## src/rtl/uart_pkg.sv

```systemverilog
// uart_pkg: shared widths, sequencer state encoding and ALU opcodes
package uart_pkg;
  localparam int NB_DATA   = 8;
  localparam int NB_OPCODE = 6;
  typedef enum logic [2:0] {WAIT_A, WAIT_B, WAIT_OP, EXEC, SEND, WAIT_TX} state_t;
  localparam logic [NB_OPCODE-1:0] OP_ADD = 6'h20;
  localparam logic [NB_OPCODE-1:0] OP_SUB = 6'h22;
  localparam logic [NB_OPCODE-1:0] OP_AND = 6'h24;
  localparam logic [NB_OPCODE-1:0] OP_OR  = 6'h25;
  localparam logic [NB_OPCODE-1:0] OP_XOR = 6'h26;
  localparam logic [NB_OPCODE-1:0] OP_NOR = 6'h27;
  localparam logic [NB_OPCODE-1:0] OP_SRA = 6'h03;
  localparam logic [NB_OPCODE-1:0] OP_SRL = 6'h02;
endpackage

```

## src/rtl/seq_timeout_counter.sv

```systemverilog
// seq_timeout_counter: saturating idle counter with terminal-count pulse
module seq_timeout_counter #(
  parameter int TIMEOUT_CYCLES = 1_000_000
) (
  input  logic i_clock,
  input  logic i_reset,
  input  logic i_clear,
  input  logic i_enable,
  output logic o_tc
);
  localparam int CW = $clog2(TIMEOUT_CYCLES);
  localparam logic [CW-1:0] LAST = CW'(TIMEOUT_CYCLES - 1);
  logic [CW-1:0] count;
  assign o_tc = i_enable && count == LAST;
  always_ff @(posedge i_clock or posedge i_reset)
    if (i_reset) count <= '0;
    else if (i_clear || o_tc) count <= '0;
    else if (i_enable && count != LAST) count <= count + CW'(1);
endmodule

```

## src/rtl/uart_alu_sequencer.sv

```systemverilog
// uart_alu_sequencer: collects A, B, opcode bytes from the UART, runs the ALU, returns the result byte
module uart_alu_sequencer
  import uart_pkg::*;
#(
  parameter int NB_DATA        = uart_pkg::NB_DATA,
  parameter int NB_OPCODE      = uart_pkg::NB_OPCODE,
  parameter int TIMEOUT_CYCLES = 1_000_000
) (
  input  logic                 i_clock,
  input  logic                 i_reset,
  input  logic                 i_rx_done,
  input  logic [NB_DATA-1:0]   i_rx_data,
  input  logic                 i_tx_done,
  output logic                 o_tx_start,
  output logic [NB_DATA-1:0]   o_tx_byte,
  output logic [NB_DATA-1:0]   o_alu_a,
  output logic [NB_DATA-1:0]   o_alu_b,
  output logic [NB_OPCODE-1:0] o_alu_op,
  input  logic [NB_DATA-1:0]   i_alu_result,
  output logic                 o_busy,
  output logic                 o_frame_err,
  output logic                 o_overrun
);
  state_t state, state_next;
  logic frame_wait, tc, returning;
  assign frame_wait = state == WAIT_B || state == WAIT_OP;
  assign returning  = state == EXEC || state == SEND || state == WAIT_TX;
  seq_timeout_counter #(.TIMEOUT_CYCLES(TIMEOUT_CYCLES)) u_timeout (
    .i_clock (i_clock),
    .i_reset (i_reset),
    .i_clear (i_rx_done || !frame_wait),
    .i_enable(frame_wait),
    .o_tc    (tc)
  );
  // a byte arriving on the terminal count wins over the timeout
  always_comb begin
    state_next = state;
    case (state)
      WAIT_A:  state_next = i_rx_done ? WAIT_B : WAIT_A;
      WAIT_B:  state_next = i_rx_done ? WAIT_OP : tc ? WAIT_A : WAIT_B;
      WAIT_OP: state_next = i_rx_done ? EXEC : tc ? WAIT_A : WAIT_OP;
      EXEC:    state_next = SEND;
      SEND:    state_next = WAIT_TX;
      WAIT_TX: state_next = i_tx_done ? WAIT_A : WAIT_TX;
      default: state_next = WAIT_A;
    endcase
  end
  always_ff @(posedge i_clock or posedge i_reset)
    if (i_reset) begin
      state       <= WAIT_A;
      o_tx_start  <= 1'b0;
      o_tx_byte   <= '0;
      o_alu_a     <= '0;
      o_alu_b     <= '0;
      o_alu_op    <= '0;
      o_busy      <= 1'b0;
      o_frame_err <= 1'b0;
      o_overrun   <= 1'b0;
    end else begin
      state       <= state_next;
      o_busy      <= state_next != WAIT_A;
      o_tx_start  <= state == EXEC;
      o_frame_err <= frame_wait && tc && !i_rx_done;
      o_overrun   <= returning && i_rx_done;
      if (state == WAIT_A && i_rx_done) o_alu_a <= i_rx_data;
      if (state == WAIT_B && i_rx_done) o_alu_b <= i_rx_data;
      if (state == WAIT_OP && i_rx_done) o_alu_op <= i_rx_data[NB_OPCODE-1:0];
      if (state == EXEC) o_tx_byte <= i_alu_result;
    end
endmodule

```

## config.mk

```make
export PLATFORM = asap7
export DESIGN_NAME = uart_alu_sequencer
export DESIGN_NICKNAME = d
export VERILOG_FILES = /design/src/rtl/uart_pkg.sv /design/src/rtl/seq_timeout_counter.sv /design/src/rtl/uart_alu_sequencer.sv
export SDC_FILE = /design/constraint.sdc
export NUM_CORES = 1
export LEC_CHECK = 0
export BUFFER_PORTS_ARGS = -buffer_cell BUFx4_ASAP7_75t_R
export CORE_ASPECT_RATIO = 1.2
export CORE_MARGIN = 1.2
export CORE_UTILIZATION = 33
export CORNER = WC
export CTS_CLUSTER_DIAMETER = 50
export DETAILED_ROUTE_END_ITERATION = 8
export RECOVER_POWER = 25
export SLEW_MARGIN = 20
export SYNTH_ARGS = -nofsm -noshare
export SYNTH_HDL_FRONTEND = slang
export SYNTH_SLANG_ARGS = --single-unit
```

## constraint.sdc

```tcl
# times in ps, capacitances in fF
create_clock -name i_clock -period 1450 [get_ports i_clock]
set_input_delay 145 -clock i_clock [delete_from_list [all_inputs] [get_ports i_clock]]
set_output_delay 145 -clock i_clock [all_outputs]
set_load 10 [all_outputs]
```

### Yosys cells after proc, flatten, opt, wreduce, memory -nomap -nowiden

Index checks and enable logic that the tools add are counted.

* flip-flop bits (word level): 57
* logic and storage cells: 45

* $add $sub $neg: 1
* eq/ne operators: 7
* multiplexer cells: 9
* reductions and logical operators: 18

Operators with widths (number)
* $mux 20: 2
* $add 20x1->20 const B: 1
* $eq 20x20->1 const B: 1
* $ne 20x20->1 const B: 1
* $pmux 3 s6: 1
* $logic_and 1x1->1: 8
* $eq 3x2->1 const B: 2
* $eq 3x3->1 const B: 2
* $mux 2: 3
* $logic_or 1x1->1: 5
* $eq 3x1->1 const B: 1
* $logic_not 3->1: 1
* $mux 3: 1
* $reduce_bool 3->1: 1
* $logic_not 1->1: 2
* $mux 1: 2
* $reduce_bool 2->1: 1

### Longest topological paths before layout

Gate-level depths: netlist of run 1.

* depth after elaboration: 7
* depth in mapped cells: 7
* depth with buffers taken out: 5

### Hierarchy

Synthesis of run 1 repeated with hierarchy kept, for this count alone.

* cells, all modules: 293
* area, all modules: 44.994 µm²

By module, submodules not included
* uart_alu_sequencer: times used 1, cells each 171, area each 25.850 µm², seq. area each 14.026 µm²
* seq_timeout_counter: times used 1, cells each 122, area each 19.144 µm², seq. area each 7.582 µm²

### Worst setup path after synthesis of run 1

No wires, ideal clock.

* path kind: register to register
* start point: reg u_timeout.count[0]
* end point: reg u_timeout.count[17]
* library setup time: 33.8 ps
* arrival time: 458.4 ps
* required time: 1416.2 ps
* setup slack: 957.8 ps
* stages on the path, launching flop included: 7
* buffers on the path: 1
* cells stage by stage: DFFASRHQNx1 -> OR5x1 -> BUFx6f -> OR5x1 -> OR4x1 -> XOR2x2 -> AND2x2

* longest elaborated chain between the ends: 4

RTL lines
* from (decl): RTL line seq_timeout_counter.sv:13 `logic [CW-1:0] count;`
* from (signal assigned): RTL line seq_timeout_counter.sv:18 `else if (i_enable && count != LAST) count <= count + CW'(1);`
* parallel branches: the longest is 4 deep, another holds $add 20x1->20

Several ways; the timed one is not identified. The select of a mux whose other input is x is not followed.
A chain may end at the register's enable or synchronous reset.

### Final worst setup path of run 1

Same ends and word-level chain as after synthesis.

==> results of run 1 <==
-- layer usage --
metal / global-route usage [%] / vias to the layer above
M1: - / 1007
M2: 11.2 / 1421
M3: 9.55 / 119
M4: 2.56 / 40
M5: 2.97 / 0
M6: 0 / 0
M7: 0 / -
-- area by class of cell --
type / count / area share (%)
multi-input cells: 147 / 27.9
tie cells: 57 / 4.92
flip-flops and latches: 57 / 42.6
clock buffers: 16 / 4.29
repair buffers: 56 / 11.4
inverters: 46 / 3.97
well taps: 86 / 4.95
-- worst max path at each step --
stage                                   from                   to  slack (ps)  cells past startpoint
after global placement    u_timeout.count[0]  u_timeout.count[17]         947                      5
after floorplan           u_timeout.count[0]  u_timeout.count[17]         958                      6
after detailed placement  u_timeout.count[0]  u_timeout.count[17]         942                      5
after global routing      u_timeout.count[0]  u_timeout.count[17]         926                      5
after CTS                 u_timeout.count[0]  u_timeout.count[17]         937                      5
final                     u_timeout.count[0]  u_timeout.count[17]         937                      5
-- state kept, by name, indices dropped and copies added, names as in the netlist, 3 cells and up --
signal,flops
u_timeout.count,20
o_alu_a,8
state,3
o_alu_op,6
o_tx_byte,8
o_alu_b,8
-- stage by stage --
| step | hold WS (ps) | area (sq um) | setup WS (ps) |
|---|---|---|---|
| 2_1_floorplan | 98.5 | 40.9 | 958 |
| 3_3_place_gp | 103 | 48.2 | 947 |
| 3_5_place_dp | 103 | 48.6 | 942 |
| 4_1_cts | 93.3 | 50.8 | 937 |
| 5_1_grt | 90.9 | 50.7 | 926 |
| 6_report | 96.4 | 50.7 | 937 |
-- worst max-delay path: stages, from the launching register on --
cell                     delay [ps]
DFFASRHQNx1_ASAP7_75t_R         119
OR5x1_ASAP7_75t_R               105
OR5x1_ASAP7_75t_R                96
OR4x1_ASAP7_75t_R                78
XOR2x2_ASAP7_75t_R               57
AND2x2_ASAP7_75t_R               28
-- cells in the mapped netlist --
library cell,instances
DFFASRHQNx1_ASAP7_75t_R,57
INVx1_ASAP7_75t_R,46
OA21x2_ASAP7_75t_R,32
NAND2x1_ASAP7_75t_R,30
AND3x1_ASAP7_75t_R,19
OR2x2_ASAP7_75t_R,15
AO21x1_ASAP7_75t_R,9
OR3x1_ASAP7_75t_R,9
OR4x1_ASAP7_75t_R,8
AND2x2_ASAP7_75t_R,7
BUFx2_ASAP7_75t_R,6
XOR2x2_ASAP7_75t_R,4
OR5x1_ASAP7_75t_R,3
AND4x1_ASAP7_75t_R,2
NOR2x1_ASAP7_75t_R,2
OA211x2_ASAP7_75t_R,2
OAI21x1_ASAP7_75t_R,2
AND2x4_ASAP7_75t_R,1
AO221x1_ASAP7_75t_R,1
BUFx3_ASAP7_75t_R,1
BUFx6f_ASAP7_75t_R,1
OR4x2_ASAP7_75t_R,1
TIEHIx1_ASAP7_75t_R,1
-- cells by family after synthesis --
kind of cell | count (synthesis) | synth area share [%]
XOR/XNOR | 4 | 1.67
flip-flops | 57 | 56.2
AND/OR/NAND/NOR | 97 | 22.9
buffers and inverters | 54 | 6.98
AO/OA/AOI/OAI | 46 | 12.1
other | 1 | 0.114
-- where the power goes --
| group | switching, mW | internal (mW) | total [mW] | leakage, nW |
|---|---|---|---|---|
| logic | 0.0605 | 0.0373 | 0.0981 | 308 |
| registers | 0.00658 | 0.0477 | 0.0544 | 132 |
| clock network | 0.0126 | 0.0217 | 0.0344 | 38.9 |
==> out/summary.txt, run 1 <==
Maximum buffer depth of the clock tree: 2
Count of antenna diodes in the layout: 0
Total power draw: 187 uW
Element type at the critical path start: flop
Cells taking the most area after synthesis: DFFASRHQNx1_ASAP7_75t_R (56%), OA21x2_ASAP7_75t_R (8.5%), NAND2x1_ASAP7_75t_R (6.8%)
Commonest non-fill, non-tap cell in the layout: BUFx4_ASAP7_75t_R
Part of the cycle the worst path needs: 35.4%
Final setup violation count: 0
Total congestion overflow after global routing: 0
Post-cts gate resize count: 0
Clock period minus worst slack: 513 ps
Clock network latency to the later pin of the worst-skew pair: 88 ps
Total Die Area: 174 sq um
Fin util: 44.6%
Post-synthesis instance area: 38.4 sq um
Maxcap violations: 0
Final hold viol count: 0
Net total in the final layout: 394
Critical Path AT: 572 ps
Synth warn: 1
Number of setup buffers added after CTS: 0
Largest fanout of any net on the critical path: 8
Number of distinct library cells after synthesis: 23
# clock sinks: 57
First drt pass iteration count: 4
Wire length per cell: 1.54 microns
Largest net degree at the start of global routing: 20
Clock-pin slew on the worst setup and hold paths: 29 ps
Aggregate negative setup slack: 0 ps
Worst reg2reg path depth: 5
Kind of critical path: reg2reg
Total via count in the routed design: 2587
Final cell count without fillers: 465
Final Max Slew Viols: 0
Area of all sequential standard cells: 21.6 sq um
Placed cell count: 449
Hold Crit Endpoint: o_overrun
Port Buffers: 53
Vert. Die Dim: 14.2 microns
Number of global-route vias before repair: 2446
Synthesis-to-layout area growth: 31.8%
RSZ-0062 raised after global routing: false
Routed length on M2: 273 microns
CTS tree: built
Flops & latches, synth: 57
Dominant cell type by area after synthesis: DFFASRHQNx1_ASAP7_75t_R
Commonest cells after routing, fill and taps aside: BUFx4_ASAP7_75t_R (62), DFFASRHQNx1_ASAP7_75t_R (57), TIEHIx1_ASAP7_75t_R (57)
Run status: finished, final reports clean
Floorplan row count: 43
R2r startpoint: u_timeout.count[0]
Root Buffer: BUFx4_ASAP7_75t_R
Synthesized netlist cell count: 259
Combined area of the multi-input logic cells: 14.1 sq um
Share of synthesized area occupied by flip-flops and latches: 56.2%
Required arrival time at the worst endpoint: 1509 ps
Core footprint: 113 sq um
Vias per inst: 5.56
Gr usage total: 5.30%
Slew margin rel.: 24.6%
Worst reg2reg endpoint: u_timeout.count[17]
Achievable clock frequency: 1950 MHz
Power density normalized to cell area: 3690 nW/um^2
Fraction of layout instances using a drive strength above 1: 35.4%
Cts-stage hold buffer count: 0
Average cell area after synthesis: 0.148 sq um
Final GP Congestion: 0.524
Fraction of synthesized cell area taken by the top area cell type: 56.2%
Initial core utilization: 33.9%
Total Routed Length: 717 microns
Leakage power of the design: 479 nW
Uppermost layer routed: M5
Slew at the pin closest to its max-slew limit: 241 ps
Die width: 12.3 microns
Worst setup skew after layout: 4.98 ps
I/O pin count: 54
Peak ir drop on the vdd network: 1.68 mV
Cell depth of the worst min-delay path: 2
Detail Placement HPWL: 537 microns
Critical Path End Type: flop
Residual antenna-violating net count after detailed routing: 0
Startpoint of the most critical hold path: i_rx_done
Number of DRC violations after detailed-routing iteration 0: 83
Fill cell instance count of the final layout: 589
Clock buffer count from CTS: 9
M4 layer wire length in the routed design: 64 microns
Sum of M3 wire segment lengths after detailed routing: 335 microns
Global-route wire length before repair: 1170 microns
Maximum level of the CTS H-tree: 3
DRC: 0
Type of the tightest min-delay check: in2reg
R2r setup slk: 937 ps
Power figures use the tool's default switching activity.
==> run 2: changes to the inputs <==
--- a/config.mk
+++ b/config.mk
@@ -5,6 +5,7 @@
 export SDC_FILE = /design/constraint.sdc
 export NUM_CORES = 1
 export LEC_CHECK = 0
+export ABC_AREA = 1
 export BUFFER_PORTS_ARGS = -buffer_cell BUFx4_ASAP7_75t_R
 export CORE_ASPECT_RATIO = 1.2
 export CORE_MARGIN = 1.2
==> constraint.sdc (replaced) <==
# times in ps, capacitances in fF
create_clock -name i_clock -period 530 [get_ports i_clock]
set_input_delay 53 -clock i_clock [delete_from_list [all_inputs] [get_ports i_clock]]
set_output_delay 53 -clock i_clock [all_outputs]
set_load 10 [all_outputs]
==> run 2 against run 1 <==
Effect of this change: clock power up 140%; global-route usage is essentially flat; sequential cell count is the same; hold slack worse by 89 ps; non-clock buffer count up 9; worst setup slack lost 840 ps; via count rose by 11%; cell count increased by 16%; highest routed layer unchanged.
==> out/summary.txt, run 2 <==
Aggregate negative setup slack: 0 ps
Largest fanout of any net on the critical path: 11
Dominant cell type by area after synthesis: DFFASRHQNx1_ASAP7_75t_R
Final GP Congestion: 0.511
Minimum setup slack in the final design: 100 ps
Vias per inst: 5.34
Number of DRC violations after detailed-routing iteration 0: 27
Root Buffer: BUFx4_ASAP7_75t_R
Slew margin rel.: 32.2%
Part of the cycle the worst path needs: 81.1%
Critical Path AT: 489 ps
Total via count in the routed design: 2873
Wire length per cell: 1.48 microns
Largest register by flop count: u_timeout.count
Global-route wire length before repair: 1310 microns
Total Routed Length: 795 microns
Most used standard cell by instance count after synthesis: INVx1_ASAP7_75t_R
Area of all sequential standard cells: 21.6 sq um
# clock sinks: 57
Commonest register cell after synthesis: DFFASRHQNx1_ASAP7_75t_R
Cell depth of the worst min-delay path: 2
Achievable clock frequency: 2330 MHz
CTS tree: built
Total power draw: 469 uW
Commonest non-fill, non-tap cell in the layout: INVx1_ASAP7_75t_R
Maxcap violations: 0
Final cell count without fillers: 538
Core footprint: 126 sq um
Fraction of synthesized cell area taken by the top area cell type: 50.1%
Vert. Die Dim: 14.9 microns
Leakage power of the design: 510 nW
Leading cell types by count after synthesis: INVx1_ASAP7_75t_R (68), DFFASRHQNx1_ASAP7_75t_R (57), NOR2x1_ASAP7_75t_R (57)
Element type at the critical path start: flop
Final setup violation count: 0
Total Die Area: 192 sq um
Clock network latency to the later pin of the worst-skew pair: 88 ps
Peak ir drop on the vdd network: 3.58 mV
Max reg flops: 20
Floorplan row count: 45
Residual antenna-violating net count after detailed routing: 0
Post-cts gate resize count: 0
Maximum level of the CTS H-tree: 3
Synthesis-to-layout area growth: 29.1%
Die width: 12.8 microns
Port Buffers: 53
Slew at the pin closest to its max-slew limit: 217 ps
Fraction of layout instances using a drive strength above 1: 21.4%
Number of distinct library cells after synthesis: 25
Commonest cells after routing, fill and taps aside: INVx1_ASAP7_75t_R (68), BUFx4_ASAP7_75t_R (62), NOR2x1_ASAP7_75t_R (57), DFFASRHQNx1_ASAP7_75t_R (57), TIEHIx1_ASAP7_75t_R (57)
FFs w/ async S/R, synth: 100%
Power density normalized to cell area: 8420 nW/um^2
Average cell area after synthesis: 0.135 sq um
Net total in the final layout: 464
Clock-pin slew on the worst setup and hold paths: 28 ps
Clock buffer count from CTS: 9
Placed cell count: 514
Worst setup skew after layout: 5.71 ps
Fill cell instance count of the final layout: 690
Detail Placement HPWL: 615 microns
Kind of critical path: reg2reg
GR Util M3: 10.6%
Combined area of the multi-input logic cells: 17.7 sq um
I/O pin count: 54
Largest net degree at the start of global routing: 25
Total congestion overflow after global routing: 0
Flops & latches, synth: 57
Worst slack at placement: 94.9 ps
Final hold viol count: 0
Number of global-route vias before repair: 2809
Worst reg2reg path depth: 6
Share of synthesized area occupied by flip-flops and latches: 50.1%
Synthesized netlist cell count: 319
Type of the tightest min-delay check: in2reg
Maximum buffer depth of the clock tree: 2
Global routing's busiest layer: M2
Cells taking the most area after synthesis: DFFASRHQNx1_ASAP7_75t_R (50%), NOR2x1_ASAP7_75t_R (12%), NAND2x1_ASAP7_75t_R (7.5%)
Critical Path End Type: flop
Initial core utilization: 34.3%
Count of antenna diodes in the layout: 0
Required arrival time at the worst endpoint: 590 ps
Synth warn: 1
DRC: 0
Number of setup buffers added after CTS: 0
Global routing usage on M2: 11.0%
Gr usage total: 5.30%
RSZ-0062 raised after global routing: false
Post-synthesis instance area: 43.2 sq um
First drt pass iteration count: 2
Run status: finished, final reports clean
Clock period minus worst slack: 430 ps
Final Max Slew Viols: 0
M4 usage in global routing: 1.93%
-- run 2: cell types whose count changed in the layout (fill, tap and decap cells not counted), moves of 11 or more --
cell and delta:
BUFx2_ASAP7_75t_R +11, OA21x2_ASAP7_75t_R -30, INVx1_ASAP7_75t_R +22, OR2x2_ASAP7_75t_R -14, AO21x1_ASAP7_75t_R +25, NOR2x1_ASAP7_75t_R +55
-- run 2: layout make-up --
cell class,instances,area share (%)
sequential,57,38.8
multi-input combinational,183,31.8
timing repair buffer,65,11.3
inverter,71,5.70
tap,90,4.71
tie,57,4.47
clock buffer,14,3.14
clock inverter,1,0.131
-- run 2: path summary, 6_finish.rpt --
path	start	endpoint	slack [ps]
worst min-delay path	i_alu_result[6]	o_tx_byte[6]	7
worst min register to register	o_alu_b[0]	o_alu_b[0]	102
min in group asynchronous	i_reset	u_timeout.count[7]	39
worst max-delay path	u_timeout.count[0]	u_timeout.count[2]	100
max in group asynchronous	i_reset	o_alu_a[5]	207
worst max register to register	u_timeout.count[0]	u_timeout.count[2]	100
-- run 2: report_power, final --
part,leakage [nW],switching (mW),internal (mW)
Combinational,359,0.168,0.0810
Sequential,119,0.0135,0.123
Clock,31.9,0.0349,0.0480
-- run 2: routing by layer --
metal | wire [microns] | vias up
M7 | 0 | -
M6 | 0 | 0
M2 | 298 | 1555
M5 | 31 | 0
M3 | 400 | 132
M1 | - | 1152
M4 | 65 | 34
-- run 2: kinds of logic (layout without fill, tap and decap cells) --
kind of cell              count (synthesis)  in the layout  synth area share (%)
AOI/OAI and AO/OA                        48             48                  10.6
xor gates and xnor gates                  1              1                 0.371
buffers and inverters                    78            151                  8.78
DFF                                      57             57                  50.1
other                                     1             57                 0.101
and+or+nand+nor                         134            134                  30.1
-- run 2: through the flow --
stage	hold slack (ps)	util [%]	instance area (sq um)
floorplan	55.7	-	45.6
global placement	101	42.2	53.1
detailed placement	84.6	42.7	53.7
CTS	0.810	44.2	55.6
global route	0.542	44.2	55.7
finish	7.24	44.2	55.7
-- run 2: worst max-delay path, cell delays in order, from the launching register on --
cell	delay, ps
DFFASRHQNx1_ASAP7_75t_R	125
NOR2x2_ASAP7_75t_R	51
NAND3x2_ASAP7_75t_R	42
INVx3_ASAP7_75t_R	22
AND2x2_ASAP7_75t_R	34
AOI21x1_ASAP7_75t_R	65
AND3x1_ASAP7_75t_R	60
-- run 2: timing repair --
item	in CTS	in global routing
setup endpoints to repair	0	0
hold buffers	1	8
hold endpoints to repair	11	8
